`src/rtl/watcher_capture_ctrl_if.sv`:
```
// -----------------------------------------------------------------------------
// watcher_capture_ctrl_if
// Buffer read port plus sample output stream of the watcher capture sequencer.
//   rd_en / rd_addr : buffer read strobe and address (sequencer -> RAM)
//   rd_data         : buffer read data, valid one cycle after rd_en (RAM -> seq)
//   smp_valid/data  : sample stream towards the readout path (sequencer -> sink)
//   smp_ready       : sink accepts the current sample (sink -> sequencer)
// master = sequencer side, slave = RAM / readout side.
// -----------------------------------------------------------------------------
interface watcher_capture_ctrl_if #(
  parameter int unsigned ADDR_W = 10,
  parameter int unsigned DATA_W = 13
) ();

  logic              rd_en;
  logic [ADDR_W-1:0] rd_addr;
  logic [DATA_W-1:0] rd_data;
  logic              smp_valid;
  logic [DATA_W-1:0] smp_data;
  logic              smp_ready;

  modport master (
    output rd_en, rd_addr, smp_valid, smp_data,
    input  rd_data, smp_ready
  );

  modport slave (
    input  rd_en, rd_addr, smp_valid, smp_data,
    output rd_data, smp_ready
  );

endinterface

```
`src/rtl/watcher_capture_ctrl.sv`:
```
// -----------------------------------------------------------------------------
// watcher_capture_ctrl
// Capture sequencer for one watcher trigger node and its sample buffer.
// Clears and arms the trigger node, freezes it on stop, then reads the captured
// window out of the buffer oldest-first onto a valid/ready stream.
// Ports:
//   trig_clk, trig_rstn : clock, synchronous active-low reset
//   arm, abort          : one-cycle control requests (abort wins)
//   cap_len             : samples to read out, 0 or >DEPTH means DEPTH
//   stop_flag/stop_addr : trigger node stop indication and last written address
//   overflow_flag       : trigger node overflow indication
//   node_rstn, pause    : clear and write-freeze to the trigger node
//   state               : 0 IDLE, 1 CLEAR/ARMED, 2 READOUT, 3 DONE
//   ovf_seen            : sticky overflow seen during the current capture
//   bus                 : buffer read port and sample stream (master side)
// -----------------------------------------------------------------------------
module watcher_capture_ctrl #(
  parameter int unsigned ADDR_W = 10,
  parameter int unsigned DATA_W = 13
) (
  input  logic                    trig_clk,
  input  logic                    trig_rstn,
  input  logic                    arm,
  input  logic                    abort,
  input  logic [ADDR_W:0]         cap_len,
  input  logic                    stop_flag,
  input  logic [ADDR_W-1:0]       stop_addr,
  input  logic                    overflow_flag,
  output logic                    node_rstn,
  output logic                    pause,
  output logic [1:0]              state,
  output logic                    ovf_seen,
  watcher_capture_ctrl_if.master  bus
);

  localparam int unsigned LEN_W = ADDR_W + 1;
  localparam int unsigned DEPTH = 2 ** ADDR_W;

  typedef enum logic [2:0] {
    S_IDLE,
    S_CLEAR,
    S_ARMED,
    S_ISSUE,
    S_WAIT,
    S_HOLD,
    S_DONE
  } st_t;

  st_t               st;
  logic [LEN_W-1:0]  remaining;
  logic [LEN_W-1:0]  eff_len;
  logic [ADDR_W-1:0] start_addr;

  // Effective readout length and oldest sample address of the window.
  // Only the low ADDR_W bits of the length matter for the modulo subtraction,
  // so a full-depth window starts right after the stop address.
  always_comb begin
    eff_len = cap_len;
    if (cap_len == '0 || cap_len > LEN_W'(DEPTH)) begin
      eff_len = LEN_W'(DEPTH);
    end
    start_addr = stop_addr + ADDR_W'(1) - eff_len[ADDR_W-1:0];
  end

  // Sequencer: node control, readout substates and registered outputs.
  always_ff @(posedge trig_clk) begin
    if (!trig_rstn) begin
      st            <= S_IDLE;
      state         <= 2'd0;
      node_rstn     <= 1'b0;
      pause         <= 1'b1;
      ovf_seen      <= 1'b0;
      remaining     <= '0;
      bus.rd_en     <= 1'b0;
      bus.rd_addr   <= '0;
      bus.smp_valid <= 1'b0;
      bus.smp_data  <= '0;
    end else if (abort) begin
      st            <= S_IDLE;
      state         <= 2'd0;
      node_rstn     <= 1'b1;
      pause         <= 1'b1;
      bus.rd_en     <= 1'b0;
      bus.smp_valid <= 1'b0;
    end else begin
      case (st)
        S_IDLE, S_DONE: begin
          node_rstn <= 1'b1;
          pause     <= 1'b1;
          if (arm) begin
            st        <= S_CLEAR;
            state     <= 2'd1;
            node_rstn <= 1'b0;
            ovf_seen  <= 1'b0;
          end
        end

        S_CLEAR: begin
          st        <= S_ARMED;
          state     <= 2'd1;
          node_rstn <= 1'b1;
          pause     <= 1'b0;
        end

        S_ARMED: begin
          ovf_seen <= ovf_seen | overflow_flag;
          if (stop_flag) begin
            st          <= S_ISSUE;
            state       <= 2'd2;
            pause       <= 1'b1;
            bus.rd_en   <= 1'b1;
            bus.rd_addr <= start_addr;
            remaining   <= eff_len;
          end
        end

        S_ISSUE: begin
          bus.rd_en <= 1'b0;
          st        <= S_WAIT;
        end

        // RAM data for the issued address is valid in this cycle.
        S_WAIT: begin
          bus.smp_data  <= bus.rd_data;
          bus.smp_valid <= 1'b1;
          st            <= S_HOLD;
        end

        S_HOLD: begin
          if (bus.smp_ready) begin
            bus.smp_valid <= 1'b0;
            remaining     <= remaining - LEN_W'(1);
            bus.rd_addr   <= bus.rd_addr + ADDR_W'(1);
            if (remaining == LEN_W'(1)) begin
              st    <= S_DONE;
              state <= 2'd3;
            end else begin
              st        <= S_ISSUE;
              bus.rd_en <= 1'b1;
            end
          end
        end

        default: begin
          st    <= S_IDLE;
          state <= 2'd0;
        end
      endcase
    end
  end

endmodule
```
`src/flat_wrapper.sv`:
```
// flat-port wrapper written by rule: the top's interface ports become plain ports
module watcher_capture_ctrl_flat 
#(
  parameter int unsigned ADDR_W = 10,
  parameter int unsigned DATA_W = 13
)
  (trig_clk, trig_rstn, arm, abort, cap_len, stop_flag, stop_addr, overflow_flag, node_rstn, pause, state, ovf_seen, bus_rd_en, bus_rd_addr, bus_smp_valid, bus_smp_data, bus_rd_data, bus_smp_ready);
  watcher_capture_ctrl_if #(.ADDR_W(ADDR_W), .DATA_W(DATA_W)) bus_i ();
  input  logic trig_clk;
  input  logic trig_rstn;
  input  logic arm;
  input  logic abort;
  input  logic [ADDR_W:0] cap_len;
  input  logic stop_flag;
  input  logic [ADDR_W-1:0] stop_addr;
  input  logic overflow_flag;
  output logic node_rstn;
  output logic pause;
  output logic [1:0] state;
  output logic ovf_seen;
  output wire logic [$bits(bus_i.rd_en)-1:0] bus_rd_en;
  output wire logic [$bits(bus_i.rd_addr)-1:0] bus_rd_addr;
  output wire logic [$bits(bus_i.smp_valid)-1:0] bus_smp_valid;
  output wire logic [$bits(bus_i.smp_data)-1:0] bus_smp_data;
  input wire logic [$bits(bus_i.rd_data)-1:0] bus_rd_data;
  input wire logic [$bits(bus_i.smp_ready)-1:0] bus_smp_ready;
  assign bus_rd_en = bus_i.rd_en;
  assign bus_rd_addr = bus_i.rd_addr;
  assign bus_smp_valid = bus_i.smp_valid;
  assign bus_smp_data = bus_i.smp_data;
  assign bus_i.rd_data = bus_rd_data;
  assign bus_i.smp_ready = bus_smp_ready;
  watcher_capture_ctrl #(.ADDR_W(ADDR_W), .DATA_W(DATA_W)) u_core (.trig_clk(trig_clk), .trig_rstn(trig_rstn), .arm(arm), .abort(abort), .cap_len(cap_len), .stop_flag(stop_flag), .stop_addr(stop_addr), .overflow_flag(overflow_flag), .node_rstn(node_rstn), .pause(pause), .state(state), .ovf_seen(ovf_seen), .bus(bus_i));
endmodule
```
`config.mk`:
```
export PLATFORM = asap7
export DESIGN_NAME = watcher_capture_ctrl_flat
export DESIGN_NICKNAME = d
export VERILOG_FILES = /design/src/rtl/watcher_capture_ctrl_if.sv /design/src/rtl/watcher_capture_ctrl.sv /design/src/flat_wrapper.sv
export SDC_FILE = /design/constraint.sdc
export NUM_CORES = 1
export LEC_CHECK = 0
export ABC_AREA = 1
export ABC_CLOCK_PERIOD_IN_PS = 890
export BUFFER_PORTS_ARGS = -buffer_cell BUFx2_ASAP7_75t_R
export CORE_MARGIN = 2
export CORE_UTILIZATION = 35
export CORNER = WC
export CTS_BUF_LIST = BUFx8_ASAP7_75t_R
export DETAILED_ROUTE_END_ITERATION = 8
export MAX_ROUTING_LAYER = M5
export SLEW_MARGIN = 30
export SYNTH_ARGS = -nofsm -noshare
export SYNTH_HDL_FRONTEND = slang
export SYNTH_SLANG_ARGS = --single-unit
```
`constraint.sdc`:
```
# times in ps, capacitances in fF
create_clock -name trig_clk -period 890 [get_ports trig_clk]
set_input_delay 44.5 -clock trig_clk [delete_from_list [all_inputs] [get_ports trig_clk]]
set_output_delay 44.5 -clock trig_clk [all_outputs]
set_load 5 [all_outputs]
```
==> impl_metrics.csv, run 1 <==
group,metric,value,unit
drt,wire_per_inst,1.81,um
outcome,status,"completed",
sta,worst-slew-pin-transition,195,ps
critical_path,cp.arrival,692,ps
cts,clk_pin_slew,26,ps
drt,wirelength,1050,um
finish,num_antenna_cells,0,
yosys,avgSynthCellArea,0.112,sq um
sta,rsz0062_at_grt,"false",
yosys,ys_types,32,
pwr,power.density,2260,nW/um^2
place,place_area,55.0,sq um
critical_path,r2r_start,"u_core.st[0]",
yosys,yosys-top-cells-count,"INVx1, DFFHQNx1, NOR2x1, AO21x1, NAND2x1",
yosys,yosysWarnings,1,
critical_path,r2r_cells,9,
finish,layout.nets,536,
pwr,p_leak,703,nW
sta,fmax,1560,MHz
drt,route.vias.total,3684,
cts,htreeDepth,2,
yosys,syn-instance-count,445,
yosys,synth_area,49.7,sq um
place,post-place-ws,208,ps
cts,clk_latency,70,ps
yosys,synth_top_area_share,25.8,%
finish,final_area,56.2,sq um
drt,vias_per_cell,6.35,
grt,overflow,0,
grt,grt_pass1_vias,3589,
cts,cts.sinks,44,
cts,cts_buffers,5,
yosys,seq_area_frac_synth,25.8,%
floorplanning,die_y,15.9,um
grt,grt_max_degree,28,
min_path,hp-class,"in2reg",
min_path,holdPathEnd,"u_core.bus.smp_valid",
drt,first_iter_violations,90,
finish,drive_above_1_share,34.2,%
cts,cts_setup_buffers,0,
cts,hold_buffers,0,
sta,slew-limit-headroom,38.9,%
yosys,ys_async_sr_fraction,0,%
sta,hold_viol,0,
yosys,syn_nets,488,
sta,period_needed,640,ps
cts,root_buffer,"BUFx8",
pwr,ir_worst_vdd,842,uV
critical_path,worstReg2RegEnd,"u_core.remaining[5]",
floorplanning,die_area,253,sq um
floorplanning,core-area,137,sq um
yosys,post-synth-top-count-cell,"INVx1",
min_path,min-delay-start,"bus_smp_ready",
floorplanning,row_count,43,
sta,clock_skew,3.69,ps
yosys,synthFlopType,"DFFHQNx1",
floorplanning,die_width,15.9,um
place,port_buffers,70,
min_path,hold_depth,3,
floorplanning,start_util,36.2,%
critical_path,reg2reg_setup_slack,250,ps
sta,period_share,71.9,%
drt,drc,0,
finish,syn_to_final_growth,13.1,%
cts,cts_resized,0,
yosys,yosys.area.top_type,"DFFHQNx1",
critical_path,cp_max_fo,22,
drt,ant_nets,0,
sta,drv_slew,0,
drt,drt-pass1-iter-count,3,
cts,cts_tree,"done",
sta,layout_setup_ws,250,ps
place,finalWeightedCongestion,0.579,
floorplanning,io-pin-count,71,
critical_path,end_kind,"register",
critical_path,cp.required,942,ps
critical_path,startpoint_type,"register",
cts,cts.path.max_buffers,2,
finish,utilization,41.0,%
grt,grt_pass1_wl,1700,um
place,place_hpwl,858,um
finish,fillers,751,
sta,tns,0,ps
run,drv_cap,0,
critical_path,worst-setup-path-type,"reg2reg",
yosys,ys_ff_latch,44,
grt,grt_use_total,6.66,%
sta,finalSetupViolations,0,
yosys,synth_area_leaders,"DFFHQNx1, AOI21x1, NOR2x1",
[worst max path at each step]
stage            startpoint                     to  slack, ps  depth (start not counted)
2_1_floorplan    cap_len[8]  u_core.bus.rd_addr[8]        280                         19
3_3_place_gp     cap_len[6]  u_core.bus.rd_addr[8]        219                         19
3_5_place_dp     cap_len[6]  u_core.bus.rd_addr[8]        208                         19
4_1_cts        u_core.st[0]    u_core.remaining[5]        251                          9
5_1_grt        u_core.st[0]    u_core.remaining[5]        216                          9
6_report       u_core.st[0]    u_core.remaining[5]        250                          9
[layer usage]
metal / up-vias / GRT usage [%] / wire, um / share of wire, %
M4: 35 / 2.27 / 112 / 11
M1: 1533 / - / - / -
M3: 167 / 9.24 / 450 / 43
M6: 0 / - / 0 / 0
M7: - / - / 0 / 0
M2: 1949 / 12.1 / 446 / 43
M5: 0 / 1.43 / 38 / 3.6
[power by group]
part / internal (W) / total [W] / switching [W]
clock: 0.0000188 / 0.0000353 / 0.0000165
combinational: 0.0000172 / 0.0000407 / 0.0000229
sequential: 0.0000495 / 0.0000512 / 0.00000159
total: 0.0000855 / 0.000127 / 0.0000410
[logic make-up (layout without fill, tap and decap cells)]
kind of cell	after synthesis	after routing	synth area share [%]
flip-flops	44	44	25.8
AND/OR/NAND/NOR	146	146	27.5
buffers and inverters	103	152	11.4
adder cells (fa/ha/maj)	2	2	0.821
AO/OA/AOI/OAI	136	136	29.9
XOR/XNOR	14	14	4.54
[worst max-delay path: stages (launching register included)]
cell and delay, ps:
DFFHQNx1 106, INVx1 64, AND3x1 60, NOR2x1 18, INVx1 27, AND3x2 114, INVx2 97, AO21x1 64
AOI22x1 25, OA21x2 41
[registers in the layout, indices dropped and copies added (netlist names)]
name and flops:
u_core.bus.rd_addr 10, u_core.pause 1, u_core.st 3, u_core.bus.rd_en 1
u_core.remaining 11, u_core.bus.smp_valid 1, u_core.state 2, u_core.bus.smp_data 13
u_core.node_rstn 1, u_core.ovf_seen 1
[stage by stage]
stage / hold slack (ps) / cells / total power [W]
after floorplan: 67.0 / 445 / 0.0000869
after global placement: 78.9 / 572 / 0.0000936
after detailed placement: 79.4 / 572 / 0.0000939
after CTS: 16.9 / 580 / 0.000128
after global routing: 17.9 / 580 / 0.000132
final: 18.9 / 580 / 0.000127
[cell type report]
| class | count | area (sq um) | area share, % |
|---|---|---|---|
| multi-input combinational | 298 | 31.2 | 55.5 |
| sequential | 44 | 12.8 | 22.8 |
| timing repair buffer | 71 | 5.18 | 9.20 |
| inverter | 73 | 3.28 | 5.83 |
| tap | 86 | 2.51 | 4.46 |
| clock buffer | 6 | 1.05 | 1.87 |
| clock inverter | 2 | 0.175 | 0.311 |
[cell usage in the layout, fill, tap and decap left out, drive strengths merged]
master,netlist,routed
OA211,17,17
OR4,2,2
OR3,20,20
NOR2,42,42
OR2,3,3
AOI21,33,33
BUF,30,77
AND3,13,13
OAI21,19,19
OA21,23,23
NAND3,2,2
AO21,37,37
NAND2,40,40
AND4,2,2
AOI22,2,2
XOR2,9,9
XNOR2,5,5
AOI221,4,4
DFFHQN,44,44
AND2,20,20
INV,73,75
FA,2,2
AO221,1,1
NOR3,2,2
Power figures use the tool's default switching activity.
==> run 2, diff against run 1 <==
--- a/config.mk
+++ b/config.mk
@@ -6,7 +6,7 @@
 export NUM_CORES = 1
 export LEC_CHECK = 0
 export ABC_AREA = 1
-export ABC_CLOCK_PERIOD_IN_PS = 890
+export ABC_CLOCK_PERIOD_IN_PS = 650
 export BUFFER_PORTS_ARGS = -buffer_cell BUFx2_ASAP7_75t_R
 export CORE_MARGIN = 2
 export CORE_UTILIZATION = 35
==> constraint.sdc (replaced) <==
# times in ps, capacitances in fF
create_clock -name trig_clk -period 650 [get_ports trig_clk]
set_input_delay 32.5 -clock trig_clk [delete_from_list [all_inputs] [get_ports trig_clk]]
set_output_delay 32.5 -clock trig_clk [all_outputs]
set_load 5 [all_outputs]
==> run 2 against run 1 <==
  * Count of clock-buffer cells in the layout is 1 lower
  * Non-clock buffer count rose by 5
  * Wire length down 2.0%
  * Sequential share of layout area decreased by 0.12 points
  * Flip-flop and latch count did not move
  * Via count is 0.11% lower
  * Core utilization increased by 0.21 points
  * Total power grew 35%
  * Hold slack got worse by 14 ps
  * Sequential power rose by 37%
  * Setup slack lost 180 ps
  * Die area did not move
  * Largest cell class unchanged
  * Largest power group unchanged
==> impl_metrics.csv, run 2 (same netlist as run 1, synthesis figures left out) <==
group,metric,value,unit
sta,tns,0,ps
floorplanning,die_y,15.9,um
drt,first_iter_violations,93,
cts,cts.path.max_buffers,2,
cts,cts_buffers,5,
floorplanning,die_area,253,sq um
finish,mostFrequentLayoutCells,"BUFx2, INVx1, DFFHQNx1, NOR2x1, AO21x1",
grt,grt_max_degree,24,
floorplanning,io-pin-count,71,
cts,cts.sinks,44,
place,finalWeightedCongestion,0.586,
drt,route.vias.total,3680,
drt,m3_length,439,um
pwr,power_frac_clock,26.9,%
grt,overflow,0,
pwr,power.density,3040,nW/um^2
place,port_buffers,70,
cts,root_buffer,"BUFx8",
cts,hold_buffers,0,
critical_path,worst-setup-path-type,"in2reg",
cts,cts_resized,0,
drt,ant_nets,0,
drt,drt-pass1-iter-count,3,
sta,finalSetupViolations,0,
cts,cts_setup_buffers,0,
sta,period_share,89.0,%
critical_path,crit_slowest_cell,"FAx1",
pwr,p_leak,708,nW
cts,htreeDepth,2,
grt,grt_pass1_wl,1660,um
drt,wl_m2,439,um
drt,drc,0,
finish,syn_to_final_growth,13.7,%
grt,grt_use_total,6.53,%
finish,fin_cells,585,
pwr,ir_worst_vdd,1120,uV
critical_path,cp.required,700,ps
finish,drive_above_1_share,34.9,%
cts,cts_tree,"done",
finish,top_regs,"u_core.bus.smp_data x13, u_core.remaining x11, u_core.bus.rd_addr x10",
finish,fillers,709,
place,dp_cells,577,
critical_path,cp.arrival,629,ps
pwr,seqPwrFrac,40.8,%
floorplanning,core-area,137,sq um
critical_path,startpoint_type,"input port",
critical_path,crit_path_cell_trace,"BUFx2 > NOR2x2 > NAND3x1 > OAI21x1 > NAND2x2 > AND2x2 > INVx1 > AND2x2 > INVx1 > NOR2x1 > FAx1 > INVx1 > FAx1 > AOI21x1 > OAI21x1 > OAI21x1 > AOI21x1 > NAND2x1 > AOI21x1",
drt,wl_m4,107,um
drt,wirelength,1030,um
floorplanning,die_width,15.9,um
min_path,hp-class,"in2reg",
finish,num_antenna_cells,0,
sta,rsz0062_at_grt,"false",
drt,vias_per_cell,6.29,
sta,fmax,1730,MHz
sta,hold_viol,0,
critical_path,cp_max_fo,4,
critical_path,end_kind,"register",
pwr,comb_power_share,32.3,%
outcome,status,"completed",
floorplanning,row_count,43,
pwr,p_switching,0.0000573,W
pwr,internal-power,0.000114,W
pwr,power,0.000172,W
finish,final_common_cell,"BUFx2",
run,drv_cap,0,
grt,grt_pass1_vias,3530,
drt,wire_per_inst,1.76,um
sta,worst-slew-pin-transition,182,ps
critical_path,cpPeakStageDelay,53,ps
finish,layout.nets,541,
sta,clock_skew,3.83,ps
sta,drv_slew,0,
sta,slew-limit-headroom,43.0,%
finish,largest_reg_flops,13,
floorplanning,start_util,36.2,%
cts,clk_latency,70,ps
finish,top_register,"u_core.bus.smp_data",
pwr,swShare,33.3,%
cts,clk_pin_slew,27,ps
place,place_hpwl,854,um
sta,period_needed,579,ps
==> run 2: cell count changes in the layout (fill, tap and decap cells not counted) <==
cell   delta
INVx3     +1
INVx6     +1
BUFx8     -1
BUFx2     +5
INVx4     -1
==> run 2: layer usage <==
| layer | track usage (%) | vias to the layer above | share of wire [%] |
|---|---|---|---|
| M7 | - | - | 0 |
| M2 | 11.6 | 1950 | 43 |
| M3 | 9.16 | 155 | 43 |
| M6 | - | 0 | 0 |
| M4 | 2.12 | 32 | 10 |
| M5 | 1.59 | 0 | 3.9 |
| M1 | - | 1543 | - |
==> run 2: worst paths after layout <==
check                    from               endpoint  slack (ps)  depth (start not counted)
min             bus_smp_ready   u_core.bus.smp_valid           5                          3
max                cap_len[6]  u_core.bus.rd_addr[8]          71                         19
min reg2reg  u_core.node_rstn       u_core.node_rstn          78                          1
max reg2reg      u_core.st[0]  u_core.bus.rd_addr[2]          94                          9
==> run 2: area by class of cell <==
type | instances | area, sq um | area share, %
clock buffers | 5 | 0.875 | 1.55
clock inverters | 3 | 0.277 | 0.490
inverters | 73 | 3.28 | 5.80
multi-input cells | 298 | 31.2 | 55.2
flip-flops and latches | 44 | 12.8 | 22.7
well taps | 86 | 2.51 | 4.44
repair buffers | 76 | 5.54 | 9.80
==> run 2: through the flow <==
step / setup WS, ps / hold slack, ps / cell area, sq um / util [%]
finish: 71.2 / 5.33 / 56.5 / 41.2
global route: 32.1 / 4.34 / 56.5 / 41.2
CTS: 70.9 / 3.59 / 56.5 / 41.2
detailed placement: -9.63 / 78.3 / 55.4 / 40.3
global placement: 9.74 / 78.7 / 55.4 / 40.3
floorplan: 51.6 / 55.0 / 49.7 / -
==> run 2: power groups by stage <==
stage	clock network, W	logic (W)	registers [W]
2_1_floorplan	0	0.0000467	0.0000721
5_1_grt	0.0000488	0.0000589	0.0000703
3_5_place_dp	0	0.0000560	0.0000724
4_1_cts	0.0000473	0.0000561	0.0000701
6_report	0.0000463	0.0000556	0.0000701
3_3_place_gp	0	0.0000557	0.0000724
==> run 2: critical path, delay by kind of cell <==
family / cells / cell delay (ps)
compound gates: 6 / 167
fa+ha+maj: 2 / 103
buf+inv: 4 / 108
simple gates: 7 / 216
==> run 3, diff against run 2 <==
--- a/config.mk
+++ b/config.mk
@@ -6,7 +6,7 @@
 export NUM_CORES = 1
 export LEC_CHECK = 0
 export ABC_AREA = 1
-export ABC_CLOCK_PERIOD_IN_PS = 650
+export ABC_CLOCK_PERIOD_IN_PS = 520
 export BUFFER_PORTS_ARGS = -buffer_cell BUFx2_ASAP7_75t_R
 export CORE_MARGIN = 2
 export CORE_UTILIZATION = 35
==> constraint.sdc (replaced) <==
# times in ps, capacitances in fF
create_clock -name trig_clk -period 520 [get_ports trig_clk]
set_input_delay 26 -clock trig_clk [delete_from_list [all_inputs] [get_ports trig_clk]]
set_output_delay 26 -clock trig_clk [all_outputs]
set_load 5 [all_outputs]
==> run 3 against run 2 <==
  * Sequential share of layout area fell by 1.8 points
  * Clock skew rose by 0.23 ps
  * Highest routed layer unchanged
  * Clock power rose by 24%
  * Cell area rose by 8.6%
  * Setup slack got worse by 57 ps
  * Total power rose by 30%
  * Via count rose by 5.1%
  * First-iteration DRC count fell by 29%
==> impl_metrics.csv, run 3 (same netlist as run 1, synthesis figures left out) <==
group,metric,value,unit
cts,clk_pin_slew,28,ps
cts,clk_latency,70,ps
grt,grt_max_degree,24,
finish,fin_cells,626,
pwr,power,0.000223,W
sta,finalSetupViolations,0,
floorplanning,core-area,137,sq um
outcome,status,"completed",
place,dp_cells,611,
critical_path,cp.buffers_inverters,3,
floorplanning,row_count,43,
cts,cts_tree,"done",
critical_path,crit_path_cell_trace,"BUFx6f > NOR2x2 > AND2x4 > INVx3 > OAI21x1 > NAND2x2 > AND2x4 > XOR2x2 > NOR2x2 > FAx1 > INVx1 > FAx1 > AOI21x1 > OAI21x1 > OAI21x1 > AOI21x1 > NAND2x1 > AOI21x1",
finish,top_regs,"u_core.bus.smp_data x13, u_core.remaining x11, u_core.bus.rd_addr x10",
drt,wire_per_inst,1.75,um
critical_path,cp_max_fo,3,
pwr,power.density,3630,nW/um^2
pwr,p_leak,800,nW
drt,wl_m4,108,um
critical_path,crit_slowest_cell,"XOR2x2",
drt,vias_per_cell,6.18,
sta,worst-slew-pin-transition,159,ps
grt,grt_pass1_vias,3648,
drt,drc,0,
drt,drt-pass1-iter-count,4,
critical_path,worst-setup-path-type,"in2reg",
sta,clock_skew,4.06,ps
critical_path,crit_start,"cap_len[5]",
cts,cts_buffers,5,
drt,route.vias.total,3869,
drt,wl_m2,457,um
grt,grt_use_total,6.83,%
sta,hold_viol,0,
finish,num_antenna_cells,0,
place,finalWeightedCongestion,0.592,
critical_path,startpoint_type,"input port",
place,port_buffers,70,
run,drv_cap,0,
finish,syn_to_final_growth,23.5,%
finish,layout.nets,582,
critical_path,end_kind,"register",
critical_path,cp.arrival,554,ps
min_path,min-delay-start,"bus_smp_ready",
finish,largest_reg_flops,13,
finish,drive_above_1_share,41.3,%
cts,htreeDepth,2,
grt,overflow,0,
min_path,hp-class,"in2reg",
floorplanning,die_area,253,sq um
critical_path,cp.required,569,ps
cts,root_buffer,"BUFx8",
finish,top_register,"u_core.bus.smp_data",
pwr,ir_worst_vdd,1340,uV
floorplanning,die_y,15.9,um
place,place_hpwl,900,um
drt,wirelength,1100,um
finish,mostFrequentLayoutCells,"BUFx2, INVx1, DFFHQNx1, AO21x1",
sta,slew-limit-headroom,50.4,%
floorplanning,start_util,36.2,%
drt,ant_nets,0,
floorplanning,die_width,15.9,um
sta,rsz0062_at_grt,"true",
finish,final_common_cell,"BUFx2",
sta,fmax,1980,MHz
critical_path,r2r_start,"u_core.st[1]",
sta,period_share,97.2,%
grt,grt_pass1_wl,1730,um
cts,cts.sinks,44,
sta,period_needed,505,ps
critical_path,cpPeakStageDelay,54,ps
critical_path,critPathTopFamily,"compound AO/OA/AOI/OAI gates",
finish,utilization,44.7,%
drt,m3_length,496,um
cts,cts.path.max_buffers,2,
drt,first_iter_violations,66,
floorplanning,io-pin-count,71,
sta,drv_slew,0,
==> run 3: worst paths after layout <==
kind | end | slack, ps | cells after the start
max | u_core.bus.rd_addr[8] | 15 | 18
min | u_core.bus.smp_valid | 20 | 4
max reg2reg | u_core.remaining[2] | 23 | 9
min reg2reg | u_core.node_rstn | 80 | 1
==> run 3: power breakdown <==
part	internal, W	leakage, nW	total, W	switching, W
clock network	0.0000282	21.1	0.0000575	0.0000292
logic	0.0000358	665	0.0000782	0.0000418
registers	0.0000848	114	0.0000874	0.00000248
==> run 3: per-stage QoR <==
stage                     setup WS, ps  setup TNS (ps)  area, sq um  hold slack (ps)
after floorplan                  -61.8            -187         50.1             48.5
after global placement           -70.2            -371         58.4             74.5
after detailed placement         -79.8            -422         58.4             76.5
after CTS                         3.72               0         59.6             19.0
after global routing             -11.3           -14.2         61.4             20.3
final                             14.6               0         61.4             20.1
==> run 3: area by class of cell <==
cell class	instances	area, sq um
fillers	740	75.9
multi-input cells	298	31.8
flip-flops and latches	44	12.8
repair buffers	117	9.77
inverters	73	3.34
well taps	86	2.51
clock buffers	5	0.875
clock inverters	3	0.277
==> run 3: timing repair <==
item / 4_1_cts / 5_1_grt
endpoints found under the setup margin: 1 / 8
pin swaps: 1 / 23
hold buffers: 1 / 0
hold endpoints to repair: 1 / 0
resized for setup: 0 / 36
setup buffers: 0 / 6
==> run 3: layer usage <==
metal  share of wire (%)  track usage [%]
M2                    42             12.2
M3                    45             9.86
M4                   9.8             1.98
M5                   3.3             1.48
M6                     0                -
M7                     0                -
==> run 3: worst reg2reg max path: cells and delay by family, from the launching register on <==
family,cells,stage delay (ps)
compound gates,3,90
buf+inv,3,134
flops,1,98
simple gates,3,151
